==> config.mk <==
export PLATFORM = ihp-sg13g2
export DESIGN_NAME = seg_scan_driver
export DESIGN_NICKNAME = d
export VERILOG_FILES = /design/src/rtl/seg_pkg.sv /design/src/rtl/seg_hex_decode.sv /design/src/rtl/seg_scan_driver.sv
export SDC_FILE = /design/constraint.sdc
export NUM_CORES = 1
export LEC_CHECK = 0
export BUFFER_PORTS_ARGS = -buffer_cell sg13g2_buf_2
export CAP_MARGIN = 20
export CORE_MARGIN = 20
export CORE_UTILIZATION = 62
export CTS_BUF_LIST = sg13g2_buf_8
export DETAILED_ROUTE_END_ITERATION = 10
export PLACE_DENSITY = 0.89
export SETUP_SLACK_MARGIN = 0.2
export SYNTH_ARGS = -nofsm -noshare
export SYNTH_HDL_FRONTEND = slang
export SYNTH_SLANG_ARGS = --single-unit
==> constraint.sdc <==
create_clock -name clk -period 3.4 [get_ports clk]
set_input_delay 0.51 -clock clk [delete_from_list [all_inputs] [get_ports clk]]
set_output_delay 0.51 -clock clk [all_outputs]
set_load 0.01 [all_outputs]
==> src/rtl/seg_pkg.sv <==
// Shared 7-segment definitions: segment type, off pattern and hex glyph table.
// All patterns are active-high in {g,f,e,d,c,b,a} order.
package seg_pkg;

  typedef logic [6:0] seg_t;

  localparam seg_t SEG_OFF = 7'h00;

  localparam seg_t HEX_SEG [16] = '{
    7'h3F, 7'h06, 7'h5B, 7'h4F, 7'h66, 7'h6D, 7'h7D, 7'h07,
    7'h7F, 7'h6F, 7'h77, 7'h7C, 7'h39, 7'h5E, 7'h79, 7'h71
  };

  function automatic seg_t hexToSeg(input logic [3:0] nibble);
    return HEX_SEG[nibble];
  endfunction

endpackage

==> src/rtl/seg_hex_decode.sv <==
// Combinational nibble to active-high 7-segment glyph (full 0-F).
module seg_hex_decode
  import seg_pkg::*;
(
  input  logic [3:0] nibble,
  output seg_t       segs
);

  always_comb segs = hexToSeg(nibble);

endmodule

==> src/rtl/seg_scan_driver.sv <==
// Time-multiplexed multi-digit 7-segment driver with a blank cycle at the
// start of every digit slot, leading-zero blanking, blank mask and dp.
module seg_scan_driver
  import seg_pkg::*;
#(
  parameter int unsigned NUM_DIGITS     = 4,
  parameter int unsigned REFRESH_DIV    = 50000,
  parameter bit          ACTIVE_LOW_SEG = 1'b1,
  parameter bit          ACTIVE_LOW_AN  = 1'b1,
  localparam int unsigned IDX_W = (NUM_DIGITS > 1) ? $clog2(NUM_DIGITS) : 1
) (
  input  logic                    clk,
  input  logic                    nReset,
  input  logic [4*NUM_DIGITS-1:0] digitsIn,
  input  logic [NUM_DIGITS-1:0]   dpIn,
  input  logic [NUM_DIGITS-1:0]   blankMask,
  input  logic                    leadZeroBlank,
  input  logic                    load,
  output logic [6:0]              segs,
  output logic                    dp,
  output logic [NUM_DIGITS-1:0]   anodes,
  output logic [IDX_W-1:0]        scanIdx
);

  localparam int unsigned CNT_W = $clog2(REFRESH_DIV);

  logic [CNT_W-1:0]        cnt_q, cnt_d;
  logic [IDX_W-1:0]        scan_q, scan_d;
  logic [4*NUM_DIGITS-1:0] digits_q, digits_d;
  logic [NUM_DIGITS-1:0]   dp_q, dp_d;
  logic [NUM_DIGITS-1:0]   mask_q, mask_d;
  logic                    lzb_q, lzb_d;

  logic                    cnt_wrap;
  logic [NUM_DIGITS-1:0]   lead_zero;
  logic                    upper_zero;
  int unsigned             idx;
  logic [3:0]              cur_nib;
  logic                    cur_dp, cur_mask, cur_lz;
  seg_t                    dec_segs;
  logic                    slot_active;
  seg_t                    seg_on;
  logic                    dp_on;
  logic [NUM_DIGITS-1:0]   an_on;

  always_comb begin
    cnt_wrap = (cnt_q == CNT_W'(REFRESH_DIV - 1));
    cnt_d    = cnt_wrap ? '0 : cnt_q + CNT_W'(1);
    scan_d   = scan_q;
    if (cnt_wrap) begin
      scan_d = (scan_q == IDX_W'(NUM_DIGITS - 1)) ? '0 : scan_q + IDX_W'(1);
    end
    digits_d = load ? digitsIn      : digits_q;
    dp_d     = load ? dpIn          : dp_q;
    mask_d   = load ? blankMask     : mask_q;
    lzb_d    = load ? leadZeroBlank : lzb_q;
  end

  always_ff @(posedge clk or negedge nReset) begin
    if (!nReset) begin
      cnt_q    <= '0;
      scan_q   <= '0;
      digits_q <= '0;
      dp_q     <= '0;
      mask_q   <= '0;
      lzb_q    <= 1'b0;
    end else begin
      cnt_q    <= cnt_d;
      scan_q   <= scan_d;
      digits_q <= digits_d;
      dp_q     <= dp_d;
      mask_q   <= mask_d;
      lzb_q    <= lzb_d;
    end
  end

  // Walk from the most significant digit down; a digit is a leading zero
  // while every digit at or above it is zero. Digit 0 always stays lit.
  always_comb begin
    upper_zero = 1'b1;
    lead_zero  = '0;
    idx        = 0;
    for (int unsigned j = 0; j < NUM_DIGITS; j++) begin
      idx            = NUM_DIGITS - 1 - j;
      upper_zero     = upper_zero && (digits_q[4*idx +: 4] == 4'h0);
      lead_zero[idx] = lzb_q && upper_zero && (idx != 0);
    end
  end

  always_comb begin
    cur_nib  = '0;
    cur_dp   = 1'b0;
    cur_mask = 1'b0;
    cur_lz   = 1'b0;
    for (int unsigned i = 0; i < NUM_DIGITS; i++) begin
      if (scan_q == IDX_W'(i)) begin
        cur_nib  = digits_q[4*i +: 4];
        cur_dp   = dp_q[i];
        cur_mask = mask_q[i];
        cur_lz   = lead_zero[i];
      end
    end
  end

  seg_hex_decode u_hex_decode (
    .nibble (cur_nib),
    .segs   (dec_segs)
  );

  always_comb begin
    slot_active = (cnt_q != '0);
    seg_on      = (slot_active && !cur_mask && !cur_lz) ? dec_segs : SEG_OFF;
    dp_on       = slot_active && cur_dp && !cur_mask;
    for (int unsigned i = 0; i < NUM_DIGITS; i++) begin
      an_on[i] = slot_active && (scan_q == IDX_W'(i));
    end
    segs    = ACTIVE_LOW_SEG ? ~seg_on : seg_on;
    dp      = ACTIVE_LOW_SEG ? ~dp_on  : dp_on;
    anodes  = ACTIVE_LOW_AN  ? ~an_on  : an_on;
    scanIdx = scan_q;
  end

endmodule

==> results of run 1 <==
-- metrics by stage --
stage / utilization / total power [W] / cell area [um^2]
after floorplan: - / 0.0007774 / 3981
after global placement: 0.7247 / 0.0008165 / 4365
after detailed placement: 0.7247 / 0.0008200 / 4365
after CTS: 0.7645 / 0.001144 / 4605
after global routing: 0.7645 / 0.001172 / 4605
final: 0.7645 / 0.001141 / 4605
-- layer usage --
| metal | vias to the layer above | routed length, um | share of wire |
|---|---|---|---|
| Metal5 | - | 0 | 0 |
| Metal1 | 834 | - | - |
| Metal4 | 0 | 148 | 0.022 |
| Metal2 | 735 | 3505 | 0.51 |
| Metal3 | 26 | 3229 | 0.47 |
-- sequential cells by signal, summed over array words and instances (netlist names) --
register / count
cnt_q: 16
lzb_q: 1
digits_q: 16
scanIdx: 2
mask_q: 4
dp_q: 4
-- cell type report --
class / instances / area, um^2 / share of cell area
clock buffer: 9 / 212.3 / 0.04610
clock inverter: 5 / 27.22 / 0.005910
inverter: 5 / 27.22 / 0.005910
multi-input combinational: 133 / 1751 / 0.3802
sequential: 43 / 2107 / 0.4574
timing repair buffer: 56 / 480.8 / 0.1044
-- cell usage after synthesis, drive strengths merged (3+ instances only) --
cell type,instances,area [um^2]
nand2,17,127.0
nor2,9,65.32
mux2,28,508.0
nor3,4,43.55
nand3,10,90.72
dfrbpq,43,2107
o21ai,5,45.36
xnor2,10,145.2
nor4,5,65.32
and2,4,36.29
nand4,5,54.43
xor2,6,87.09
and4,3,43.55
mux4,6,228.6
nor2b,5,45.36
buf,10,96.16
inv,5,27.22
a21oi,5,45.36
nand2b,6,54.43
-- critical path: stages (launching register included) --
cell      delay [ns]
dfrbpq_1        0.27
buf_1           0.24
mux4_1          0.29
a21oi_1         0.11
nor2b_1         0.28
nand4_1         0.15
buf_2           0.12
-- worst min path at each step --
stage | from | to | depth (start not counted)
after floorplan | cnt_q[7] | cnt_q[7] | 1
after global placement | cnt_q[3] | cnt_q[3] | 1
after detailed placement | cnt_q[7] | cnt_q[7] | 1
after CTS | cnt_q[7] | cnt_q[7] | 1
after global routing | cnt_q[3] | cnt_q[3] | 1
final | cnt_q[7] | cnt_q[7] | 1
-- logic make-up (layout without fill, tap and decap cells) --
| family | after synthesis | count (layout) | share of synthesized area |
|---|---|---|---|
| AO/OA/AOI/OAI | 10 | 10 | 0.02279 |
| XOR/XNOR | 16 | 16 | 0.05834 |
| buffers and inverters | 15 | 75 | 0.03099 |
| flip-flops | 43 | 43 | 0.5292 |
| multiplexers | 34 | 34 | 0.1851 |
| AND/OR/NAND/NOR | 73 | 73 | 0.1737 |
-- layout by cell type, fill, tap and decap left out --
cell,n
inv_1,10
nand2b_1,6
nor3_1,3
nor2b_1,5
nand3b_1,1
nor4_1,4
dfrbpq_1,43
or4_2,1
buf_2,41
and2_1,4
xor2_1,6
mux4_1,6
buf_1,15
xnor2_1,10
nand2_2,1
o21ai_1,5
nor4_2,1
nor3_2,1
or2_1,1
buf_8,9
or3_1,1
nand4_1,5
nand2_1,16
a21oi_1,5
nor2_1,9
mux2_1,28
or4_1,1
nand3_1,10
and4_1,3
-- power by group --
| part | total, W | internal, W | switching [W] |
|---|---|---|---|
| Clock | 0.000326 | 0.000199 | 0.000127 |
| Sequential | 0.000720 | 0.000706 | 0.0000141 |
| Combinational | 0.0000951 | 0.0000529 | 0.0000422 |
| Total | 0.00114 | 0.000957 | 0.000184 |
==> flow_metrics.tcl, run 1 <==
set metrics [dict create \
    num_io_pins 42 \
    crit_arrival_ns 1.62 \
    area_delta_synth_final_pct 15.68 \
    die_y_um 120.1 \
    portBuffers 41 \
    crit_start "scanIdx[1]" \
    synthCells 191 \
    clk_pin_slew_ns 0.03 \
    synthesis.area_um2 3981 \
    r2r_start "cnt_q[0]" \
    layout-drive-gt1-share 0.2151 \
    worstPathMaxFanout 8 \
    reg2reg_to "cnt_q[15]" \
    yosysSeqAreaShare 0.5292 \
    status "complete, no violations" \
    endpoint_kind "output pin" \
    grtUsagemetal2 0.1710 \
    skew_ns 0.002435 \
    worstSetupStartpointType "register" \
    setup.worst_path.class "reg -> out" \
    powerDensity_nw_per_um2 247.8 \
    peakVddDrop_uv 3566 \
    final.setup.tns_ns 0 \
    wire_per_inst_um 27.42 \
    fmax_mhz 468.7 \
    slew_headroom 0.8622 \
    ys_types 29 \
    fill_cells 219 \
    grt.metal4_usage 0 \
    cts_max_level 3 \
    totalWireLength_um 6883 \
    coreArea_um2 6024 \
    maxCapViolCount 0 \
    tightest_slew_ns 0.3456 \
    clockBufferDepth 2 \
    synth_nets 219 \
    metal3_usage 0.1177 \
    maxSlewViolCount 0 \
    vias 1595 \
    synth-seq-cells 43 \
    reg2regPathDepth 5 \
    synth_warnings 1 \
    syn_area_per_cell_um2 20.84 \
    dieWidth_um 120.1 \
    rsz0062_at_grt "no" \
    cts.sinks 43 \
    dr.pass1.iters 4 \
    hold_viol_final 0 \
    route.detailed.drc 0 \
    cts.hold.buffers_added 0 \
    grt_pass1_wl_um 11040 \
    rrSetupSlack_ns 1.99 \
    grt_max_degree 9 \
    num_rows 20 \
    drtIter0Drc 94 \
    post-route-period-util 0.6275 \
    hold_path_class "reg -> reg" \
    drv_fanout 0 \
    post-cts-setup-buffer-count 0 \
    antenna_found_initial 0 \
    busiest_layer "Metal2" \
    setup_viol 0 \
    cts_inserted_buffers 9 \
    gp_congestion 0.5469 \
    cts_root_buf "buf_8" \
    grt_overflow 0 \
    nNetsFinal 276 \
    cts_tree "built" \
    setup_ws_ns 1.266 \
    die-area_um2 14430 \
    num_antenna_cells 0 \
    cp_data_required_time_ns 2.89 \
    synth-main-ff-cell "dfrbpq_1" \
    grt_pass1_vias 1664 \
    start_util 0.6608 \
    endpoint "segs[0]" \
    dpl.hpwl_um 5430 \
    p_leak_nw 126.1 \
    hold_slack_ns 0.2912 \
    postCtsResizedCells 0 \
    dp_cells 237 \
    ant_nets 0 \
    pre_cts_ws_ns 1.470 \
    final_cells 251 \
    clock_latency_ns 0.17 \
    grt_util_all_layers 0.07058 \
    tapCellCount 0 \
    finalCriticalPeriod_ns 2.134 \
    avgViaCountPerCell 6.355 \
]
(Power assumes the default switching activity.)
==> run 2: changes to the inputs <==
--- a/config.mk
+++ b/config.mk
@@ -7,11 +7,12 @@
 export LEC_CHECK = 0
 export BUFFER_PORTS_ARGS = -buffer_cell sg13g2_buf_2
 export CAP_MARGIN = 20
+export CORE_ASPECT_RATIO = 1.75
 export CORE_MARGIN = 20
-export CORE_UTILIZATION = 62
+export CORE_UTILIZATION = 52
 export CTS_BUF_LIST = sg13g2_buf_8
 export DETAILED_ROUTE_END_ITERATION = 10
-export PLACE_DENSITY = 0.89
+export PLACE_DENSITY = 0.8
 export SETUP_SLACK_MARGIN = 0.2
 export SYNTH_ARGS = -nofsm -noshare
 export SYNTH_HDL_FRONTEND = slang
==> constraint.sdc (replaced) <==
create_clock -name clk -period 1.8 [get_ports clk]
set_input_delay 0.27 -clock clk [delete_from_list [all_inputs] [get_ports clk]]
set_output_delay 0.27 -clock clk [all_outputs]
set_load 0.01 [all_outputs]
==> run 2 against run 1 <==
  * Worst setup slack lost 1.0 ns
  * Register-to-register slack lost 1.6 ns
  * Core utilization shrank 11 points
  * Cell count grew 3.2%
  * Cell area grew 2.8%
  * Critical path depth grew 1
==> flow_metrics.tcl, run 2 (synthesis gave the netlist of run 1 again) <==
set metrics [dict create \
    status "complete, no violations" \
    final.setup.tns_ns 0 \
    cp_data_required_time_ns 1.53 \
    wire_per_inst_um 24.58 \
    worstPathMaxFanout 8 \
    num_rows 29 \
    cp_cell_sequence "mux4_1, buf_2, nand2b_1, o21ai_1, nand2_1, nand3_1, buf_2" \
    layout-drive-gt1-share 0.2510 \
    drtIter0Drc 100 \
    die-area_um2 16530 \
    area_delta_synth_final_pct 18.92 \
    peakVddDrop_uv 15940 \
    crit_top_cell "buf_2" \
    num_antenna_cells 0 \
    skew_ns 0.001956 \
    setup.worst_path.class "reg -> out" \
    cts.hold.buffers_added 0 \
    cts_max_level 3 \
    avgViaCountPerCell 5.857 \
    finalCriticalPeriod_ns 1.530 \
    clockBufferDepth 2 \
    tightest_slew_ns 0.3204 \
    grt_pass1_vias 1561 \
    slew_headroom 0.8722 \
    portBuffers 41 \
    grt_max_degree 9 \
    powerDensity_nw_per_um2 454.0 \
    clk_pin_slew_ns 0.03 \
    setup_viol 0 \
    rsz0062_at_grt "yes" \
    ant_nets 0 \
    cts_root_buf "buf_8" \
    nNetsFinal 284 \
    grt_overflow 0 \
    p_leak_nw 186.0 \
    grt_pass1_wl_um 10060 \
    cpMaxStageDelayCell "mux4_1" \
    clock_latency_ns 0.17 \
    pre_cts_ws_ns 0.2036 \
    dieWidth_um 106.1 \
    hold_slack_ns 0.2893 \
    start_util 0.5522 \
    cts_inserted_buffers 9 \
    final_cells 259 \
    route.detailed.drc 0 \
    setup_ws_ns 0.2699 \
    vias 1517 \
    antenna_found_initial 0 \
    dr.pass1.iters 4 \
    most-common-layout-cells "buf_2 (43), dfrbpq_1 (41), mux2_1 (28)" \
    fmax_mhz 653.6 \
    num_io_pins 42 \
    dp_cells 237 \
    cts_tree "built" \
    hold_path_class "in -> reg" \
    worstSetupStartpointType "register" \
    drv_fanout 0 \
    maxSlewViolCount 0 \
    crit_arrival_ns 1.26 \
    top_regs "cnt_q x16, digits_q x16" \
    final_common_cell "buf_2" \
    grt_util_all_layers 0.05740 \
    post-route-period-util 0.8500 \
    hold_viol_final 0 \
    cts.sinks 43 \
    tapCellCount 0 \
    gp_congestion 0.4973 \
    maxCapViolCount 0 \
    totalWireLength_um 6367 \
    die_y_um 155.7 \
    slowest_delay_ns 0.32 \
    dpl.hpwl_um 5091 \
    endpoint_kind "output pin" \
    coreArea_um2 7209 \
]
-- run 2: power by group --
part	switching, W	internal [W]	total (W)
registers	0.0000248	0.00133	0.00136
clock network	0.000232	0.000375	0.000607
logic	0.0000789	0.000105	0.000183
-- run 2: layout make-up --
class / instances / area, um^2
clock buffer: 9 / 212.3
multi-input combinational: 133 / 1782
timing repair buffer: 64 / 575.2
sequential: 43 / 2110
clock inverter: 5 / 27.22
fill: 344 / 2475
inverter: 5 / 27.22
-- run 2: path summary, 6_finish.rpt --
path	depth (start not counted)	end	startpoint	slack (ns)
worst max register to register	6	scanIdx[1]	cnt_q[10]	0.40
min in group asynchronous	1	digits_q[3]	nReset	0.32
worst min-delay path	2	mask_q[2]	blankMask[2]	0.29
worst min register to register	1	cnt_q[7]	cnt_q[7]	0.29
worst max-delay path	7	segs[1]	scanIdx[0]	0.27
max in group asynchronous	3	cnt_q[7]	nReset	1.02
-- run 2: metal layers --
metal   GRT usage  wire (um)  vias to the layer above
Metal1          -          -                      846
Metal3    0.07552       2277                       31
Metal2     0.1649       3879                      640
Metal4          0        210                        0
Metal5          0          0                        -
-- run 2: worst max-delay path, delay by kind of cell (launching register included) --
kind            cells  cell delay [ns]
simple gates        3             0.23
compound gates      1             0.06
buf+inv             2             0.21
mux                 1             0.32
flops               1             0.27
-- run 2: what timing repair did --
item | CTS | global route
endpoints found under the hold margin | 0 | 0
resized for setup | 5 | 9
pin swaps | 1 | 1
setup buffers | 2 | 6
endpoints found under the setup margin | 7 | 7
-- run 2: through the flow --
step / total power [W] / util / area [um^2]
2_1_floorplan: 0.001468 / - / 3981
3_3_place_gp: 0.001544 / 0.6058 / 4367
3_5_place_dp: 0.001547 / 0.6058 / 4367
4_1_cts: 0.002155 / 0.6441 / 4643
5_1_grt: 0.002219 / 0.6567 / 4734
6_report: 0.002149 / 0.6567 / 4734
